## src/rtl/pipeline_hazard_controller_pkg.sv

```systemverilog
// Shared hazard-control types and constants for the hazard and forwarding units.
// The register-match helper is the single definition of a "real" RAW dependency.
package hazard_pkg;

    typedef enum logic [0:0] {
        RUN        = 1'b0,
        MEM_FREEZE = 1'b1
    } hz_state_e;

    localparam logic [1:0] FWD_REG = 2'd0;
    localparam logic [1:0] FWD_MEM = 2'd1;
    localparam logic [1:0] FWD_WB  = 2'd2;

    // x0 is hardwired to zero, so a write to it never creates a dependency.
    function automatic logic reg_match(input logic [4:0] rd,
                                       input logic [4:0] rs1,
                                       input logic [4:0] rs2,
                                       input logic       uses_rs1,
                                       input logic       uses_rs2);
        return (rd != 5'd0) && ((uses_rs1 && (rd == rs1)) || (uses_rs2 && (rd == rs2)));
    endfunction

endpackage

```

## src/rtl/pipeline_hazard_controller_if.sv

```systemverilog
// Pipeline-register fields into the hazard controller and stage hold/flush controls out.
// master = pipeline datapath side, slave = hazard controller.
interface pipeline_hazard_controller_if #(
    parameter int unsigned CNT_W = 32
);
    logic [4:0]       ID_Rs1;
    logic [4:0]       ID_Rs2;
    logic             ID_UsesRs1;
    logic             ID_UsesRs2;
    logic             ID_IsBranch;
    logic             ID_BranchTaken;
    logic             EX_RegWrite;
    logic             EX_MemRead;
    logic [4:0]       EX_Rd;
    logic             MEM_MemRead;
    logic [4:0]       MEM_Rd;
    logic             mem_busy;

    logic             pc_stall;
    logic             if_id_stall;
    logic             if_id_flush;
    logic             id_ex_bubble;
    logic             ex_mem_stall;
    logic             mem_wb_stall;
    logic             pc_redirect;
    logic             mem_timeout_err;
    logic [CNT_W-1:0] stall_cnt;
    logic [CNT_W-1:0] flush_cnt;

    modport master (
        output ID_Rs1, ID_Rs2, ID_UsesRs1, ID_UsesRs2, ID_IsBranch, ID_BranchTaken,
               EX_RegWrite, EX_MemRead, EX_Rd, MEM_MemRead, MEM_Rd, mem_busy,
        input  pc_stall, if_id_stall, if_id_flush, id_ex_bubble, ex_mem_stall,
               mem_wb_stall, pc_redirect, mem_timeout_err, stall_cnt, flush_cnt
    );

    modport slave (
        input  ID_Rs1, ID_Rs2, ID_UsesRs1, ID_UsesRs2, ID_IsBranch, ID_BranchTaken,
               EX_RegWrite, EX_MemRead, EX_Rd, MEM_MemRead, MEM_Rd, mem_busy,
        output pc_stall, if_id_stall, if_id_flush, id_ex_bubble, ex_mem_stall,
               mem_wb_stall, pc_redirect, mem_timeout_err, stall_cnt, flush_cnt
    );

endinterface

```

## src/rtl/pipeline_hazard_controller_sat_counter.sv

```systemverilog
// Saturating event counter: holds at all-ones instead of wrapping.
module hazard_sat_counter #(
    parameter int unsigned CNT_W = 32
) (
    input  logic             clk,
    input  logic             rst_n,
    input  logic             inc,
    output logic [CNT_W-1:0] cnt
);

    always_ff @(posedge clk or negedge rst_n) begin
        if (!rst_n) begin
            cnt <= '0;
        end else if (inc && (cnt != '1)) begin
            cnt <= cnt + 1'b1;
        end
    end

endmodule

```

## src/rtl/pipeline_hazard_controller.sv

```systemverilog
// Hazard controller: load-use / branch-operand stalls, memory freeze, branch redirect
// (deferred across a freeze), memory-busy watchdog and stall/flush performance counters.
module pipeline_hazard_controller
    import hazard_pkg::*;
#(
    parameter int unsigned MEM_TIMEOUT = 64,
    parameter int unsigned CNT_W       = 32
) (
    input  logic                        clk,
    input  logic                        rst_n,
    pipeline_hazard_controller_if.slave bus
);

    localparam int unsigned      WD_W    = $clog2(MEM_TIMEOUT + 1);
    localparam logic [WD_W-1:0]  WD_MAX  = WD_W'(MEM_TIMEOUT);
    localparam logic [WD_W-1:0]  WD_LAST = WD_W'(MEM_TIMEOUT - 1);

    hz_state_e        r_state;
    logic             r_pending;
    logic             r_timeout_err;
    logic [WD_W-1:0]  r_wd_cnt;

    logic             w_match_ex;
    logic             w_match_mem;
    logic             w_hazard;
    logic             w_frozen;
    logic             w_dstall;
    logic             w_redirect;
    logic [CNT_W-1:0] w_stall_cnt;
    logic [CNT_W-1:0] w_flush_cnt;

    assign w_match_ex  = reg_match(bus.EX_Rd,  bus.ID_Rs1, bus.ID_Rs2, bus.ID_UsesRs1, bus.ID_UsesRs2);
    assign w_match_mem = reg_match(bus.MEM_Rd, bus.ID_Rs1, bus.ID_Rs2, bus.ID_UsesRs1, bus.ID_UsesRs2);

    // Branch-on-load stalls twice: once while the load is in EX, once while it is in MEM.
    assign w_hazard = (bus.EX_MemRead && w_match_ex)
                    || (bus.ID_IsBranch && (bus.EX_RegWrite || bus.EX_MemRead) && w_match_ex)
                    || (bus.ID_IsBranch && bus.MEM_MemRead && w_match_mem);

    // The cycle on which mem_busy drops is already unfrozen, so freeze tracks mem_busy directly.
    assign w_frozen   = rst_n && bus.mem_busy;
    assign w_dstall   = rst_n && !bus.mem_busy && w_hazard;
    assign w_redirect = rst_n && !bus.mem_busy && !w_hazard && (r_pending || bus.ID_BranchTaken);

    always_ff @(posedge clk or negedge rst_n) begin
        if (!rst_n) begin
            r_state       <= RUN;
            r_pending     <= 1'b0;
            r_timeout_err <= 1'b0;
            r_wd_cnt      <= '0;
        end else begin
            case (r_state)
                RUN:        if (bus.mem_busy)  r_state <= MEM_FREEZE;
                MEM_FREEZE: if (!bus.mem_busy) r_state <= RUN;
                default:                       r_state <= RUN;
            endcase

            if (w_redirect) begin
                r_pending <= 1'b0;
            end else if (bus.mem_busy && bus.ID_BranchTaken && !w_hazard) begin
                r_pending <= 1'b1;
            end

            if (bus.mem_busy) begin
                if (r_wd_cnt != WD_MAX) begin
                    r_wd_cnt <= r_wd_cnt + 1'b1;
                end
                if (r_wd_cnt == WD_LAST) begin
                    r_timeout_err <= 1'b1;
                end
            end else begin
                r_wd_cnt <= '0;
            end
        end
    end

    hazard_sat_counter #(.CNT_W(CNT_W)) u_stall_cnt (
        .clk   (clk),
        .rst_n (rst_n),
        .inc   (w_frozen | w_dstall),
        .cnt   (w_stall_cnt)
    );

    hazard_sat_counter #(.CNT_W(CNT_W)) u_flush_cnt (
        .clk   (clk),
        .rst_n (rst_n),
        .inc   (w_redirect),
        .cnt   (w_flush_cnt)
    );

    assign bus.pc_stall        = w_frozen | w_dstall;
    assign bus.if_id_stall     = w_frozen | w_dstall;
    assign bus.id_ex_bubble    = w_dstall;
    assign bus.ex_mem_stall    = w_frozen;
    assign bus.mem_wb_stall    = w_frozen;
    assign bus.pc_redirect     = w_redirect;
    assign bus.if_id_flush     = w_redirect;
    assign bus.mem_timeout_err = r_timeout_err;
    assign bus.stall_cnt       = w_stall_cnt;
    assign bus.flush_cnt       = w_flush_cnt;

endmodule

```

## src/flat_wrapper.sv

```systemverilog
// flat-port wrapper written by rule: the top's interface ports become plain ports
module pipeline_hazard_controller_flat import hazard_pkg::*;
#(
    parameter int unsigned MEM_TIMEOUT = 64,
    parameter int unsigned CNT_W       = 32
)
  (clk, rst_n, bus_ID_Rs1, bus_ID_Rs2, bus_ID_UsesRs1, bus_ID_UsesRs2, bus_ID_IsBranch, bus_ID_BranchTaken, bus_EX_RegWrite, bus_EX_MemRead, bus_EX_Rd, bus_MEM_MemRead, bus_MEM_Rd, bus_mem_busy, bus_pc_stall, bus_if_id_stall, bus_if_id_flush, bus_id_ex_bubble, bus_ex_mem_stall, bus_mem_wb_stall, bus_pc_redirect, bus_mem_timeout_err, bus_stall_cnt, bus_flush_cnt);
  pipeline_hazard_controller_if #(.CNT_W(CNT_W)) bus_i ();
  input  logic clk;
  input  logic rst_n;
  input wire logic [$bits(bus_i.ID_Rs1)-1:0] bus_ID_Rs1;
  input wire logic [$bits(bus_i.ID_Rs2)-1:0] bus_ID_Rs2;
  input wire logic [$bits(bus_i.ID_UsesRs1)-1:0] bus_ID_UsesRs1;
  input wire logic [$bits(bus_i.ID_UsesRs2)-1:0] bus_ID_UsesRs2;
  input wire logic [$bits(bus_i.ID_IsBranch)-1:0] bus_ID_IsBranch;
  input wire logic [$bits(bus_i.ID_BranchTaken)-1:0] bus_ID_BranchTaken;
  input wire logic [$bits(bus_i.EX_RegWrite)-1:0] bus_EX_RegWrite;
  input wire logic [$bits(bus_i.EX_MemRead)-1:0] bus_EX_MemRead;
  input wire logic [$bits(bus_i.EX_Rd)-1:0] bus_EX_Rd;
  input wire logic [$bits(bus_i.MEM_MemRead)-1:0] bus_MEM_MemRead;
  input wire logic [$bits(bus_i.MEM_Rd)-1:0] bus_MEM_Rd;
  input wire logic [$bits(bus_i.mem_busy)-1:0] bus_mem_busy;
  output wire logic [$bits(bus_i.pc_stall)-1:0] bus_pc_stall;
  output wire logic [$bits(bus_i.if_id_stall)-1:0] bus_if_id_stall;
  output wire logic [$bits(bus_i.if_id_flush)-1:0] bus_if_id_flush;
  output wire logic [$bits(bus_i.id_ex_bubble)-1:0] bus_id_ex_bubble;
  output wire logic [$bits(bus_i.ex_mem_stall)-1:0] bus_ex_mem_stall;
  output wire logic [$bits(bus_i.mem_wb_stall)-1:0] bus_mem_wb_stall;
  output wire logic [$bits(bus_i.pc_redirect)-1:0] bus_pc_redirect;
  output wire logic [$bits(bus_i.mem_timeout_err)-1:0] bus_mem_timeout_err;
  output wire logic [$bits(bus_i.stall_cnt)-1:0] bus_stall_cnt;
  output wire logic [$bits(bus_i.flush_cnt)-1:0] bus_flush_cnt;
  assign bus_i.ID_Rs1 = bus_ID_Rs1;
  assign bus_i.ID_Rs2 = bus_ID_Rs2;
  assign bus_i.ID_UsesRs1 = bus_ID_UsesRs1;
  assign bus_i.ID_UsesRs2 = bus_ID_UsesRs2;
  assign bus_i.ID_IsBranch = bus_ID_IsBranch;
  assign bus_i.ID_BranchTaken = bus_ID_BranchTaken;
  assign bus_i.EX_RegWrite = bus_EX_RegWrite;
  assign bus_i.EX_MemRead = bus_EX_MemRead;
  assign bus_i.EX_Rd = bus_EX_Rd;
  assign bus_i.MEM_MemRead = bus_MEM_MemRead;
  assign bus_i.MEM_Rd = bus_MEM_Rd;
  assign bus_i.mem_busy = bus_mem_busy;
  assign bus_pc_stall = bus_i.pc_stall;
  assign bus_if_id_stall = bus_i.if_id_stall;
  assign bus_if_id_flush = bus_i.if_id_flush;
  assign bus_id_ex_bubble = bus_i.id_ex_bubble;
  assign bus_ex_mem_stall = bus_i.ex_mem_stall;
  assign bus_mem_wb_stall = bus_i.mem_wb_stall;
  assign bus_pc_redirect = bus_i.pc_redirect;
  assign bus_mem_timeout_err = bus_i.mem_timeout_err;
  assign bus_stall_cnt = bus_i.stall_cnt;
  assign bus_flush_cnt = bus_i.flush_cnt;
  pipeline_hazard_controller #(.MEM_TIMEOUT(MEM_TIMEOUT), .CNT_W(CNT_W)) u_core (.clk(clk), .rst_n(rst_n), .bus(bus_i));
endmodule
```

## config.mk

```make
export PLATFORM = asap7
export DESIGN_NAME = pipeline_hazard_controller_flat
export DESIGN_NICKNAME = d
export VERILOG_FILES = /design/src/rtl/pipeline_hazard_controller_pkg.sv /design/src/rtl/pipeline_hazard_controller_if.sv /design/src/rtl/pipeline_hazard_controller_sat_counter.sv /design/src/rtl/pipeline_hazard_controller.sv /design/src/flat_wrapper.sv
export SDC_FILE = /design/constraint.sdc
export NUM_CORES = 1
export LEC_CHECK = 0
export BUFFER_PORTS_ARGS = -buffer_cell BUFx4_ASAP7_75t_R
export CAP_MARGIN = 10
export CORE_ASPECT_RATIO = 0.8
export CORE_MARGIN = 0.75
export CORE_UTILIZATION = 50
export CORNER = WC
export CTS_CLUSTER_DIAMETER = 20
export DETAILED_ROUTE_END_ITERATION = 6
export HOLD_SLACK_MARGIN = 12.0
export PLACE_DENSITY_LB_ADDON = 0.1
export SYNTH_ARGS = -nofsm -noshare
export SYNTH_HDL_FRONTEND = slang
export SYNTH_SLANG_ARGS = --single-unit
```

## constraint.sdc

```tcl
# times in ps, capacitances in fF
create_clock -name clk -period 602 [get_ports clk]
set_clock_uncertainty 5 [all_clocks]
set_input_delay 60.2 -clock clk [delete_from_list [all_inputs] [get_ports clk]]
set_output_delay 60.2 -clock clk [all_outputs]
set_load 2 [all_outputs]
```

Word-level counts from Yosys, hierarchy flattened. Cells that the tools add are included.

Muxes and demuxes: 4. Bitwise operators: 1. Reduce and logical (&&, ||, !) cells: 32. $add $sub $neg: 3. Eq/ne operators: 9.

Operators with widths (number): adder 32 x 1 -> 32 bit, second input constant (2); != test 32 bit, second input constant (2); == test 5 bit (4); logical AND 1 bit (20); two-way mux 7 bit (2); nonzero test 5 bit (2); adder 7 x 1 -> 7 bit, second input constant (1); == test 7 x 6 -> 1 bit, second input constant (1); != test 7 bit, second input constant (1); logical OR 1 bit (6); zero test 1 bit (2); two-way mux 1 bit (2); != test 2 x 1 -> 1 bit, second input constant (1); AND reduction 2 bit (1); nonzero test 2 bit (1); bitwise OR 1 bit (1).

Output and inout bits: 72. Bits in registers: 73. Logic and storage cells: 54. Bits of input ports: 30.

Logic depth before layout (Yosys ltp).
Depth in word-level cells: 11. Mapped depth: 10.

Modules after synthesis. Synthesis repeated with hierarchy kept, for this count alone.

Cell total of the unflattened synthesis: 441. Area, all modules: 63.992 um^2.

By module, submodules not included: hazard_sat_counter (times used 2, area each 25.865 um^2, cells each 177, seq. area each 12.131 um^2); pipeline_hazard_controller (times used 1, area each 12.262 um^2, cells each 87, seq. area each 3.412 um^2).

Worst setup path after synthesis. Ideal clock, no wire load.

Kind: flip-flop to flip-flop. Start point: reg u_core.u_stall_cnt.cnt[0]. End point: reg u_core.u_stall_cnt.cnt[3]. Arrival: 575.6 ps. Path slack: -11.6 ps. Path buffers: 2. Clock period less this slack: 613.6 ps. Stages on the path, launching flop included: 10. Cell sequence: DFFASRHQNx1 > OR4x1 > OR5x1 > OR3x1 > OR5x1 > BUFx3 > AND4x1 > NAND2x1 > OA211x2 > BUFx3.

Longest elaborated chain between the ends: 2. Elaborated cells between the ends (all ways): 3.

RTL lines: start, declared (line pipeline_hazard_controller_sat_counter.sv:8) `output logic [CNT_W-1:0] cnt`; start signal, assigned (line pipeline_hazard_controller_sat_counter.sv:15) `cnt <= cnt + 1'b1;`; branches (longest 2 deep; another with adder 32 x 1 -> 32 bit).

Several ways; the timed one is not identified. A chain may end at the register's enable or synchronous reset.

Final worst setup path.
Start point: reg u_core.u_flush_cnt.cnt[18]. End point: reg u_core.u_flush_cnt.cnt[14].

Longest elaborated chain between the ends: 2.

RTL lines: start, declared (line pipeline_hazard_controller_sat_counter.sv:8); start signal, assigned (line pipeline_hazard_controller_sat_counter.sv:15); != test 32 bit (line pipeline_hazard_controller_sat_counter.sv:14) `end else if (inc && (cnt != '1)) begin`; logical AND 1 bit (line pipeline_hazard_controller_sat_counter.sv:14).

No other way between the ends.

==> flow_metrics.py <==
metrics = {
    "routing": {
        "vias_per_cell": 6.24,
        "dr.pass1.iters": 4,
        "drt_iter0_markers": 90,
        "drc": 0,
        "antenna_left": 0,
        "drt-total-wl_mm": 1.15,
        "vias": 4322,
        "post_drt_wl_per_cell_um": 1.66,
    },
    "worst_setup_path": {
        "path_buf_inv": 0,
        "cp.required_ps": 661,
        "ff2ff_setup_slack_ps": 18,
        "path_cells": "OR5x1 > OR5x1 > OR5x1 > OR2x2 > AND4x1 > NAND2x2 > XNOR2x2",
        "cp_top_family": "simple AND/OR/NAND/NOR gates",
        "end_kind": "flop",
        "crit_type": "reg -> reg",
        "critPathMaxFanout": 9,
        "startpoint_type": "flop",
        "cp_data_arrival_time_ps": 643,
        "crit_slowest_cell": "DFFASRHQNx1",
        "critical-path-max-stage-delay_ps": 99,
        "path_common_cell": "OR5x1",
        "crit_start": "u_core.u_flush_cnt.cnt[18]$_DFFE_PN0P_",
        "timing.rr.start": "u_core.u_flush_cnt.cnt[18]$_DFFE_PN0P_",
    },
    "layout": {
        "diodes": 0,
        "design_area_um2": 79.9,
        "seq_area_um2": 27.7,
        "fillers": 681,
        "syn2layout_area_growth_pct": 29.8,
        "multiInputGateArea_um2": 29.1,
        "final_nets": 646,
        "drive_gt1_share_pct": 36.2,
    },
    "logic_synthesis": {
        "synth_area_per_cell_um2": 0.147,
        "yosys_warnings": 1,
        "synth_top_area_share_pct": 45.0,
        "synth_largest_area_cell": "DFFASRHQNx1",
        "yosysUniqueCellTypes": 31,
        "ys_seq_elements": 73,
        "yosys-top-cells-area": "DFFASRHQNx1 45%, XNOR2x2 11%, XNOR2x1 7.4%, INVx1 6.0%, AND3x1 5.1%",
        "syn_inst": 419,
        "ys_seq_area_share_pct": 45.0,
        "synthesis.area_um2": 61.6,
    },
    "sta": {
        "holdWs_ps": 19.9,
        "slew_violations": 0,
        "clock.fmax_mhz": 1710,
        "period_share_pct": 97.0,
        "finalCriticalPeriod_ps": 584,
        "finalHoldViolCount": 0,
        "grt_setup_unrepaired": "false",
        "max_slew.worst_pin.slew_ps": 225,
        "setup_viol": 0,
        "maxSlewHeadroom_pct": 29.7,
        "setup_slack_ps": 18.0,
    },
    "global_routing": {
        "grt_pass1_vias": 4255,
        "grt_max_degree": 76,
        "track_usage_pct": 9.24,
        "grt_pass1_wl_mm": 1.92,
        "grt_overflow": 0,
    },
    "floorplanning": {
        "die_h_um": 11.4,
        "rows": 36,
        "start_util_pct": 51.2,
        "core_area_um2": 120,
        "die_w_um": 13.9,
        "fp.dieArea_um2": 159,
        "io_pins": 102,
    },
    "power_and_ir_drop": {
        "power.density_nw_per_um2": 3700,
        "p_leak_nw": 919,
        "ir_drop_uv": 1540,
    },
    "flow_run": {
        "maxCapViolCount": 0,
    },
    "cts": {
        "htreeDepth": 3,
        "numCtsBuffers": 9,
        "clock-sinks": 73,
        "cts-root-buf": "BUFx4",
        "cts.path.max_buffers": 2,
        "cts_tree": "done",
        "clk_pin_slew_ps": 35,
        "clk_latency_ps": 92,
        "cts.repair.resized": 0,
    },
    "min_path": {
        "hp-start": "bus_ID_BranchTaken",
        "hold_path.class": "in -> reg",
    },
    "place": {
        "place_congestion": 0.561,
        "place_area_um2": 77.9,
        "port_buffers": 101,
        "dp_hpwl_um": 892,
        "pre_cts_ws_ps": 14.8,
    },
    "run_status": {
        "outcome": "finished, final reports clean",
    },
}
[synthesized netlist by cell type]
| cell type | n |
|---|---|
| AOI21x1 | 4 |
| BUFx2 | 8 |
| AND5x1 | 1 |
| XOR2x2 | 2 |
| NOR2x1 | 17 |
| TIEHIx1 | 1 |
| OA21x2 | 5 |
| OR4x1 | 12 |
| OAI21x1 | 5 |
| OR2x2 | 4 |
| AO32x1 | 1 |
| BUFx3 | 6 |
| AND3x1 | 36 |
| INVx1 | 84 |
| XNOR2x1 | 26 |
| NAND3x1 | 1 |
| AND4x1 | 20 |
| NAND2x1 | 6 |
| AND2x2 | 18 |
| AO31x2 | 1 |
| OA22x2 | 3 |
| OA211x2 | 4 |
| AND4x2 | 1 |
| DFFASRHQNx1 | 73 |
| XNOR2x2 | 41 |
| NAND2x2 | 1 |
| OR4x2 | 1 |
| OR5x1 | 10 |
| AOI211x1 | 3 |
| OR3x1 | 20 |
| AO21x1 | 4 |
[cell families after synthesis]
logic type	count (synthesis)	share of synthesized area [%]
and+or+nand+nor	148	22.6
buffers and inverters	98	7.77
DFF	73	45.0
xor gates and xnor gates	69	18.6
AOI/OAI and AO/OA	30	5.99
other	1	0.0711
[tightest hold or removal path, stage by stage]
cell,delay (ps)
BUFx4,34
INVx1,12
OR4x1,23
AOI21x1,14
[where the power goes]
group	switching (mW)	internal [mW]	total, mW
combinational	0.0453	0.0520	0.0979
clock	0.0390	0.0393	0.0783
sequential	0.0102	0.109	0.120
[registers in the layout, summed over array words and instances, names as in the netlist]
| signal | flops |
|---|---|
| u_core.u_flush_cnt.cnt | 32 |
| u_core.u_stall_cnt.cnt | 32 |
| u_core.r_wd_cnt | 7 |
| u_core.bus.mem_timeout_err | 1 |
| u_core.r_pending | 1 |
[path summary, 6_finish.rpt]
check	end	cells past startpoint
setup / recovery	u_core.u_flush_cnt.cnt[14]$_DFFE_PN0P_	7
hold / removal	u_core.r_pending$_DFFE_PN0P_	4
setup reg to reg	u_core.u_flush_cnt.cnt[14]$_DFFE_PN0P_	7
hold reg to reg	u_core.bus.mem_timeout_err$_DFFE_PN0P_	1
max in group asynchronous	u_core.u_stall_cnt.cnt[16]$_DFFE_PN0P_	2
min in group asynchronous	u_core.r_pending$_DFFE_PN0P_	2
[final cells by class]
class	count	share of cell area, %
Multi-Input combinational cell	247	36.4
Sequential cell	73	34.6
Timing Repair Buffer	128	15.5
Inverter	84	4.60
Tie cell	73	4.00
Tap cell	72	2.63
Clock buffer	13	1.97
Clock inverter	3	0.310
[metrics by stage]
step	power, mW	util [%]	cells	setup TNS [ps]
2_1_floorplan	0.178	-	491	-19.8
3_3_place_gp	0.219	64.8	675	0
3_5_place_dp	0.220	64.8	675	0
4_1_cts	0.298	66.4	692	0
5_1_grt	0.307	66.5	693	0
6_report	0.296	66.5	693	0
[routing by layer]
| layer | routed length, µm | GRT usage, % | vias to the layer above |
|---|---|---|---|
| M3 | 553 | 17.9 | 257 |
| M6 | 0 | 0 | 0 |
| M4 | 108 | 3.60 | 75 |
| M1 | - | - | 1641 |
| M2 | 415 | 20.5 | 2347 |
| M5 | 69 | 3.80 | 2 |
| M7 | 0 | 0 | - |
[what timing repair did]
| item | CTS | global route |
|---|---|---|
| setup endpoints to repair | 0 | 3 |
| endpoints found under the hold margin | 7 | 0 |
| setup buffers | 0 | 1 |
| hold buffers | 1 | 0 |
[cells in the final DEF, fill, tap and decap left out, types with 6 or more instances in the layout]
cell,count
BUFx4,110
OR4x1,12
XNOR2x2,41
BUFx2,26
OR5x1,10
NAND2x1,6
AND2x2,18
XNOR2x1,26
TIEHIx1,73
NOR2x1,17
AND3x1,36
OR3x1,20
DFFASRHQNx1,73
INVx1,84
AND4x1,20
Power figures use the tool's default switching activity.
